<file path="src/rtl/alu_serial_pkg.sv">
// Shared definitions for the bit-serial ALU: op codes and controller states.
// Optional signed-overflow output is enabled by defining ALU_SERIAL_OVF_EN.
package alu_serial_pkg;

    localparam logic [1:0] OP_ADD = 2'b00;
    localparam logic [1:0] OP_SUB = 2'b01;
    localparam logic [1:0] OP_AND = 2'b10;
    localparam logic [1:0] OP_OR  = 2'b11;

    typedef enum logic [1:0] {
        ST_IDLE  = 2'd0,
        ST_SHIFT = 2'd1,
        ST_DONE  = 2'd2
    } state_t;

    function automatic logic is_arith(input logic [1:0] op);
        return (op == OP_ADD) || (op == OP_SUB);
    endfunction

endpackage

</file>
<file path="src/rtl/alu_serial_alu_1bit.sv">
// One-bit ALU slice: full adder with B inversion for SUB, plus AND/OR.
// Logic ops report a zero carry so the serial carry chain stays clean.
module alu_1bit
    import alu_serial_pkg::*;
(
    input  logic       a,
    input  logic       b,
    input  logic       cin,
    input  logic [1:0] op,
    output logic       r,
    output logic       cout
);

    logic bx;
    logic sum;
    logic cry;

    assign bx  = (op == OP_SUB) ? ~b : b;
    assign sum = a ^ bx ^ cin;
    assign cry = (a & bx) | (cin & (a ^ bx));

    always_comb begin
        r    = 1'b0;
        cout = 1'b0;
        unique case (1'b1)
            (op == OP_ADD): begin
                r    = sum;
                cout = cry;
            end
            (op == OP_SUB): begin
                r    = sum;
                cout = cry;
            end
            (op == OP_AND): r = a & b;
            (op == OP_OR):  r = a | b;
            default: begin
                r    = 1'b0;
                cout = 1'b0;
            end
        endcase
    end

endmodule

</file>
<file path="src/rtl/alu_serial.sv">
// Bit-serial ALU, LSB first, one alu_1bit slice per cycle.
// Define ALU_SERIAL_OVF_EN to add the overflow_flag output.
module alu_serial
    import alu_serial_pkg::*;
#(
    parameter int WIDTH = 8
) (
    input  logic             clk,
    input  logic             rst_n,
    input  logic             start,
    input  logic [1:0]       op_code,
    input  logic [WIDTH-1:0] a_in,
    input  logic [WIDTH-1:0] b_in,
    output logic             busy,
    output logic             done,
    output logic [WIDTH-1:0] result,
    output logic             carry_flag,
    output logic             zero_flag
`ifdef ALU_SERIAL_OVF_EN
    ,
    output logic             overflow_flag
`endif
);

    localparam int CW = (WIDTH > 1) ? $clog2(WIDTH) : 1;
    localparam logic [CW-1:0] LAST = CW'(WIDTH - 1);

    state_t           state;
    logic [WIDTH-1:0] a_sh;
    logic [WIDTH-1:0] b_sh;
    logic [WIDTH-2:0] r_sh;
    logic [1:0]       op_q;
    logic [CW-1:0]    cnt;
    logic             cy;
    logic             slice_r;
    logic             slice_c;
    logic [WIDTH-1:0] r_next;

    alu_1bit u_slice (
        .a    (a_sh[0]),
        .b    (b_sh[0]),
        .cin  (cy),
        .op   (op_q),
        .r    (slice_r),
        .cout (slice_c)
    );

    // Result bits enter at the MSB so after WIDTH cycles bit 0 sits at LSB
    assign r_next = {slice_r, r_sh};

    always_ff @(posedge clk or negedge rst_n) begin
        if (!rst_n) begin
            state      <= ST_IDLE;
            busy       <= 1'b0;
            done       <= 1'b0;
            result     <= '0;
            carry_flag <= 1'b0;
            zero_flag  <= 1'b1;
            a_sh       <= '0;
            b_sh       <= '0;
            r_sh       <= '0;
            op_q       <= OP_ADD;
            cnt        <= '0;
            cy         <= 1'b0;
`ifdef ALU_SERIAL_OVF_EN
            overflow_flag <= 1'b0;
`endif
        end else begin
            busy <= (state == ST_SHIFT);
            done <= (state == ST_DONE);
            unique case (state)
                ST_IDLE: begin
                    if (start) begin
                        a_sh  <= a_in;
                        b_sh  <= b_in;
                        op_q  <= op_code;
                        cnt   <= '0;
                        cy    <= (op_code == OP_SUB);
                        state <= ST_SHIFT;
                    end
                end
                ST_SHIFT: begin
                    a_sh <= a_sh >> 1;
                    b_sh <= b_sh >> 1;
                    r_sh <= r_next[WIDTH-1:1];
                    cy   <= slice_c;
                    cnt  <= cnt + CW'(1);
                    if (cnt == LAST) begin
                        state      <= ST_DONE;
                        result     <= r_next;
                        carry_flag <= slice_c;
                        zero_flag  <= (r_next == '0);
`ifdef ALU_SERIAL_OVF_EN
                        // cy holds the carry into the MSB on the last bit
                        overflow_flag <= is_arith(op_q) & (cy ^ slice_c);
`endif
                    end
                end
                ST_DONE: state <= ST_IDLE;
                default: state <= ST_IDLE;
            endcase
        end
    end

endmodule

</file>
<file path="config.mk">
export PLATFORM = ihp-sg13g2
export DESIGN_NAME = alu_serial
export DESIGN_NICKNAME = d
export VERILOG_FILES = /design/src/rtl/alu_serial_pkg.sv /design/src/rtl/alu_serial_alu_1bit.sv /design/src/rtl/alu_serial.sv
export SDC_FILE = /design/constraint.sdc
export NUM_CORES = 1
export LEC_CHECK = 0
export BUFFER_PORTS_ARGS = -buffer_cell sg13g2_buf_4
export CAP_MARGIN = 10
export CORE_MARGIN = 20
export CORE_UTILIZATION = 56
export DETAILED_ROUTE_END_ITERATION = 10
export PLACE_DENSITY = 0.88
export SYNTH_ARGS = -nofsm -noshare
export SYNTH_HDL_FRONTEND = slang
export SYNTH_SLANG_ARGS = --single-unit
</file>
<file path="constraint.sdc">
create_clock -name clk -period 1.52 [get_ports clk]
set_clock_uncertainty 0.15 [all_clocks]
set_input_delay 0.076 -clock clk [delete_from_list [all_inputs] [get_ports clk]]
set_output_delay 0.076 -clock clk [all_outputs]
set_load 0.05 [all_outputs]
</file>
==> metrics.md, run 1 <==
| Metric | Value |
|---|---|
| CP Launch Type | register |
| Top cells by area, synth | dfrbpq_1, mux2_1, o21ai_1, nand2_1, a21oi_1 |
| Switching power | 1158 uW |
| Gpl congestion | 0.5082 |
| PD cells | 908.9 nW/um^2 |
| Seq/Total Area, Yosys | 59.21% |
| Synth cell types | 24 |
| Critical Path AT | 1.26 ns |
| Root Driver | buf_4 |
| Hpwl dp | 4597 um |
| Most common flop cell mapped by yosys | dfrbpq_1 |
| Post-synthesis xor/xnor area fraction | 0.8160% |
| Synth Register Bits | 43 |
| Max FO, Critical Path | 8 |
| Max-fanout violation count | 0 |
| Leak Pwr | approximately 0.13 uW |
| Nets | ~290 |
| RSZ-0062 raised after global routing | false |
| Die height | 119.7 um |
| Clock-pin slew on the worst setup and hold paths | 0.05 ns |
| Longest Clk Path Bufs | 2 |
| Slew margin rel. | 87.14% |
| Logic gate share of total power | 30.3% |
| Initial Util | around three fifths |
| Antenna fix cells | 0 |
| Peak supply drop | 7.973 mV |
| Post-CTS sizing | 0 |
| Synth top cells by count | dfrbpq_1, o21ai_1, nand2_1, a21oi_1, and2_1 |
| Port Buffers | 32 |
| Critical Path RT | between 1 and 1.5 ns |
| Largest net degree at the start of global routing | 9 |
| Fill cells | 251 |
| Average size of a mapped cell | between 15 and 20 sq um |
| Final instance area | 4551 sq um |
| Final period util | between 80% and 90% |
| Via-to-Cell Ratio | 5.832 |
| Hold-fix buffers, CTS | 19 |
| Taps Inserted | 0 |
| Slew @ Worst Pin | 0.3223 ns |
| Compound-Gate Fraction of Synth Area | 13.61% |
| Clock Latency Late Sink | ~0.22 ns |
| DR iter-0 viols | 73 |
| Finish-stage setup viols | 0 |
| Rows | 20 |
| Core box area | ~6000 sq um |
| Post-synthesis mux area share | 7.650% |
| # IOs | 33 |
| MaxCap Viol Count | 0 |
| Hold Path Class | input port to register |
| Total negative slack | 0 ns |
| Die Wd | 119.7 um |
| DRC Markers | 0 |
| H-tree depth | 3 |
| Share of cells above drive strength 1 | 17.54% |
| Vias in the first global route | 1620 |
| TritonCTS clock tree | done |
| Multi-input combinational cell area | 1277 sq um |
| Final hold vios | 0 |
| Final WL | between 6000 and 7000 um |
| Clock sink count | 43 |
| Top-count cell post-synth | dfrbpq_1 |
| Crit path capture type | register |
| Initial antenna violation count | 0 |
| Synth Instances | 192 |
| Max Transition Viols Final | 0 |
| Post-CTS Setup Bufs | 0 |
| Synthesis Warnings | 1 |
| Critical path type | register to register |
| Minimum clock period | 1.323 ns |
| First-pass GRT wire length | 10170 um |
| Syn Nets | 213 |
| Post-Syn Area | 3558 sq um |
| Post-synth top area cell | dfrbpq_1 |
| Congestion Overflow GR | 0 |
| Switch share | 28.00% |
| Reg power frac | 58.1% |
| Share of total power in the clock network | between 10% and 20% |
| Syn-to-layout area delta | 27.89% |
| Post-DRT Antenna Nets | 0 |
| Drt pass-1 iters | 4 |
| WL per Instance | 23.58 um |
| Max Fclk | 0.7558 GHz |
| Die area | 14330 sq um |
| FF+latch area | 2107 sq um |
| Simple-gate share of the synthesized area | around 14% |
| Cell-internal power | 2978 uW |
| Via count of the routed design | 1563 |
| Total CTS buffers | 9 |
| Total GRT Usage | 6.438% |
| Post-synth top area share | 59.21% |
| Status | finished, final reports clean |
| Largest family of logic cells by synthesized area | simple AND/OR/NAND/NOR gates |
| Area after DPL | 4082 sq um |
[cell usage in the layout, fill, tap and decap left out, drive strengths merged]
cell type,netlist,routed
buf,11,63
dfrbpq,43,43
o21ai,25,25
nand2,24,24
dlygate4sd3,0,19
a21oi,17,17
inv,12,17
and2,16,16
mux2,15,15
a22oi,7,7
nor3,6,6
nor2b,5,5
nor2,2,2
xor2,2,2
nand4,2,2
a21o,1,1
a221oi,1,1
nand3,1,1
nor4,1,1
and3,1,1
[worst max-delay path: stages (launching register included)]
cell      delay, ns
dfrbpq_1       0.23
inv_2          0.07
nand2_2        0.10
inv_2          0.04
buf_1          0.15
buf_1          0.18
and2_1         0.12
a21oi_1        0.04
o21ai_1        0.10
[metal layers]
metal / track usage, % / vias to the layer above / wire length, um
Metal1: - / 842 / -
Metal2: 17.51 / 700 / 3526
Metal3: 9.312 / 21 / 2722
Metal4: 0 / 0 / 70
Metal5: 0 / - / 0
[kinds of logic (layout without fill, tap and decap cells)]
| logic type | after synthesis | after routing |
|---|---|---|
| buf+inv | 23 | 99 |
| compound gates | 51 | 51 |
| xor+xnor | 2 | 2 |
| simple gates | 58 | 58 |
| mux | 15 | 15 |
| flops | 43 | 43 |
[metrics by stage]
stage	setup slack [ns]	instances	hold slack (ns)	total power (uW)	util (%)
finish	0.1969	268	0.01758	4136	76.00
global route	0.1005	268	0.006660	4344	76.00
detailed placement	0.2314	235	0.1009	3651	68.18
CTS	0.1999	268	0.001469	4157	76.00
floorplan	0.4442	192	0.02157	3237	-
global placement	0.2842	235	0.09688	3601	68.18
[power groups by stage]
stage | logic [uW] | registers [uW] | clock network, uW
floorplan | 718 | 2520 | 0
global placement | 1190 | 2410 | 0
detailed placement | 1220 | 2430 | 0
CTS | 1270 | 2410 | 484
global route | 1360 | 2450 | 535
finish | 1250 | 2400 | 478
[registers in the layout, summed over array words and instances (netlist names)]
name,flops
r_sh,7
carry_flag,1
b_sh,8
a_sh,8
busy,1
result,8
zero_flag,1
op_q,2
done,1
cy,1
state,2
cnt,3
[worst paths after layout]
check	from	end	slack (ns)	cells after the start
worst max-delay path	state[1]$_DFFE_PN0P_	a_sh[0]$_DFFE_PN0P_	0.20	8
worst min-delay path	start	a_sh[7]$_DFFE_PN0P_	0.02	4
worst max register to register	state[1]$_DFFE_PN0P_	a_sh[0]$_DFFE_PN0P_	0.20	8
worst min register to register	b_sh[2]$_DFFE_PN0P_	b_sh[2]$_DFFE_PN0P_	0.14	2
max in group asynchronous	rst_n	result[0]$_DFFE_PN0P_	0.52	4
min in group asynchronous	rst_n	r_sh[5]$_DFFE_PN0P_	0.27	2
[area by class of cell]
class	count	area share, %
sequential	43	46.29
multi-input combinational	126	28.07
inverter	12	1.515
clock inverter	5	0.5981
clock buffer	9	2.871
timing repair buffer	73	20.65
(Power assumes the default switching activity.)
==> inputs of run 2 (changes only) <==
Settings changed: ABC_AREA from default to 1, CORE_UTILIZATION 56 to 55, MAX_ROUTING_LAYER from default to Metal4, PLACE_DENSITY 0.88 to 0.87.
==> run 2 against run 1 <==
  * Maximum frequency fell by 3.4%
  * Die area grew 0.69%
  * Count of clock-buffer cells in the layout unchanged
  * Largest cell class unchanged
  * Highest routed layer unchanged
==> metrics.md, run 2 <==
| Metric | Value |
|---|---|
| Status | finished, final reports clean |
| Max Transition Viols Final | 0 |
| Synth Register Bits | 43 |
| Synth top cells by count | dfrbpq_1, nand2_1, o21ai_1, inv_1, a22oi_1 |
| Drt pass-1 iters | 4 |
| MaxCap Viol Count | 0 |
| Critical Path AT | 1.31 ns |
| Worst path slowest cell | buf_1 |
| WL per Instance | 23.70 um |
| Synth cell types | 21 |
| Largest regs | a_sh x8, b_sh x8, result x8 |
| Post-DRT Antenna Nets | 0 |
| Filler-free cell count of the finished design | between 200 and 300 |
| Worst r2r dst | a_sh[2]$_DFFE_PN0P_ |
| Clock sink count | 43 |
| Reg power frac | 55.6% |
| Wire length on Metal2 | just over 4000 um |
| # IOs | 33 |
| Total GRT Usage | 9.412% |
| Post-synth top area cell | dfrbpq_1 |
| Initial antenna violation count | 0 |
| Setup WS post-layout | 0.1507 ns |
| Final WL | 6850 um |
| H-tree depth | 3 |
| Switching power | 1379 uW |
| Hold Path Origin | cnt[2]$_DFFE_PN0P_ |
| Library cell appearing most often on the critical path | buf_1 |
| Peak supply drop | 10.96 mV |
| Rows | 20 |
| Final period util | 90.09% |
| Largest net degree at the start of global routing | 9 |
| Synthesis Warnings | 1 |
| Worst Hold End | cnt[2]$_DFFE_PN0P_ |
| Congestion Overflow GR | 0 |
| Final instance area | between 4000 and 5000 sq um |
| Highest-count cells in the layout ignoring fill and taps | dfrbpq_1, nand2_1, buf_4, inv_1, o21ai_1 |
| Top-count cell post-synth | dfrbpq_1 |
| Family with the most delay on the worst path | buffers and inverters |
| Average size of a mapped cell | 16.73 sq um |
| Die area | 14430 sq um |
| First-pass GRT wire length | 10650 um |
| DR iter-0 viols | 85 |
| Port Buffers | 32 |
| Buf/Inv on CP | 3 |
| Placed cell count | approximately 260 |
| Switch share | 31.58% |
| PD cells | around 970 nW/um^2 |
| Gpl congestion | 0.5822 |
| Critical path type | register to register |
| Metal3 Wirelength | 2594 um |
| Critical Path RT | 1.46 ns |
| Crit path capture type | register |
| TritonCTS clock tree | done |
| Total CTS buffers | 9 |
| Post-CTS sizing | 0 |
| Area after DPL | ~4000 sq um |
| Taps Inserted | 0 |
| Syn Nets | 232 |
| Logic gate share of total power | about a third |
| Clock Latency Late Sink | roughly 0.23 ns |
| Slew margin rel. | 90.74% |
| Worst reg2reg startpoint | state[0]$_DFFE_PN0P_ |
| Minimum clock period | 1.369 ns |
| Max-fanout violation count | 0 |
| Longest Clk Path Bufs | 2 |
| Share of total power in the clock network | 11.1% |
| Max FO, Critical Path | 8 |
| Die height | 120.1 um |
| Share of cells above drive strength 1 | 18.69% |
| Finish-stage setup viols | 0 |
| Worst Hold Depth | 2 |
| Final hold vios | 0 |
| Via count of the routed design | 1691 |
| Max incr delay on CP | 0.23 ns |
| Post-Syn Area | 3531 sq um |
| Cell-internal power | ~3000 uW |
| Post-CTS Setup Bufs | 0 |
| DRC Markers | 0 |
| CP Launch Type | register |
| Root Driver | buf_4 |
| Initial Util | 58.61% |
| RSZ-0062 raised after global routing | false |
| Fill cells | around 260 |
| Most common flop cell mapped by yosys | dfrbpq_1 |
| Vias in the first global route | 1679 |
| Post-synth top area share | 59.67% |
| Commonest non-fill, non-tap cell in the layout | dfrbpq_1 |
| Flop2flop setup slack | about 0.15 ns |
| Core box area | ~6000 sq um |
| Via-to-Cell Ratio | 5.851 |
| Seq/Total Area, Yosys | 59.67% |
| Antenna fix cells | 0 |
| Synth Instances | 211 |
| Max Fclk | 0.7303 GHz |
| Dpl ws | 0.2433 ns |
| Reg2Reg Depth | 6 |
| Top cells by area, synth | dfrbpq_1, o21ai_1, nand2_1, inv_1, a22oi_1 |
| Metal4 WL | 178 um |
| Cell breakdown of the critical path | inv_1, nor2_1, buf_1, buf_1, nand2_1, a22oi_1 |
| Leak Pwr | 0.1310 uW |
| Hold Path Class | register to register |
| Hpwl dp | 4562 um |
| Die Wd | between 100 and 150 um |
| Syn-to-layout area delta | 27.49% |
| Clock-pin slew on the worst setup and hold paths | 0.04 ns |
| Slew @ Worst Pin | about 0.23 ns |
| Nets | around 310 |
| Total negative slack | 0 ns |
==> run 2: metal layers <==
metal | track usage, % | part of all wire, %
Metal5 | - | 0
Metal4 | 0.3680 | 2.6
Metal2 | 19.50 | 60
Metal3 | 8.621 | 38
==> run 2: metrics by stage <==
stage	hold WS, ns	utilization (%)	total power [uW]
6_report	0.1407	74.73	4368
3_3_place_gp	0.09822	66.69	3753
3_5_place_dp	0.1008	66.69	3815
5_1_grt	0.1611	74.73	4580
2_1_floorplan	0.02301	-	3442
4_1_cts	0.1459	74.73	4332
==> run 2: what timing repair did <==
action / in CTS / in global routing
setup endpoints to repair: 0 / 0
hold endpoints to repair: 24 / 0
hold buffers: 20 / 0
==> run 2: final cells by class <==
class,instances,area (sq um),share of cell area [%]
repair buffers,72,938.0,20.84
multi-input cells,122,1074,23.86
inverters,38,225.0,4.998
flip-flops and latches,43,2107,46.80
clock buffers,9,130.6,2.902
clock inverters,5,27.22,0.6046
==> run 2: worst max path at each step <==
| stage | from | endpoint | slack (ns) | depth (start not counted) |
|---|---|---|---|---|
| floorplan | op_q[1]$_DFFE_PN0P_ | result[7]$_DFFE_PN0P_ | 0.51 | 9 |
| global placement | state[0]$_DFFE_PN0P_ | a_sh[1]$_DFFE_PN0P_ | 0.33 | 6 |
| detailed placement | state[0]$_DFFE_PN0P_ | a_sh[5]$_DFFE_PN0P_ | 0.24 | 6 |
| CTS | state[0]$_DFFE_PN0P_ | a_sh[5]$_DFFE_PN0P_ | 0.24 | 6 |
| global route | state[0]$_DFFE_PN0P_ | a_sh[2]$_DFFE_PN0P_ | 0.07 | 6 |
| finish | state[0]$_DFFE_PN0P_ | a_sh[2]$_DFFE_PN0P_ | 0.15 | 6 |
==> run 2: power groups by stage <==
stage / Clock, uW / Combinational [uW] / Sequential [uW]
finish: 484 / 1460 / 2430
global route: 521 / 1600 / 2460
CTS: 488 / 1420 / 2420
detailed placement: 0 / 1370 / 2440
global placement: 0 / 1330 / 2420
floorplan: 0 / 854 / 2590
==> run 2: logic make-up after synthesis <==
logic type      share of synthesized area [%]
simple gates                            14.90
compound gates                          15.51
flops                                   59.67
buf+inv                                 9.919
==> run 2: worst min-delay path, cell delays in order, from the launching register on <==
cell and delay [ns]:
dfrbpq_1 0.18, a21oi_1 0.04, nor3_1 0.04
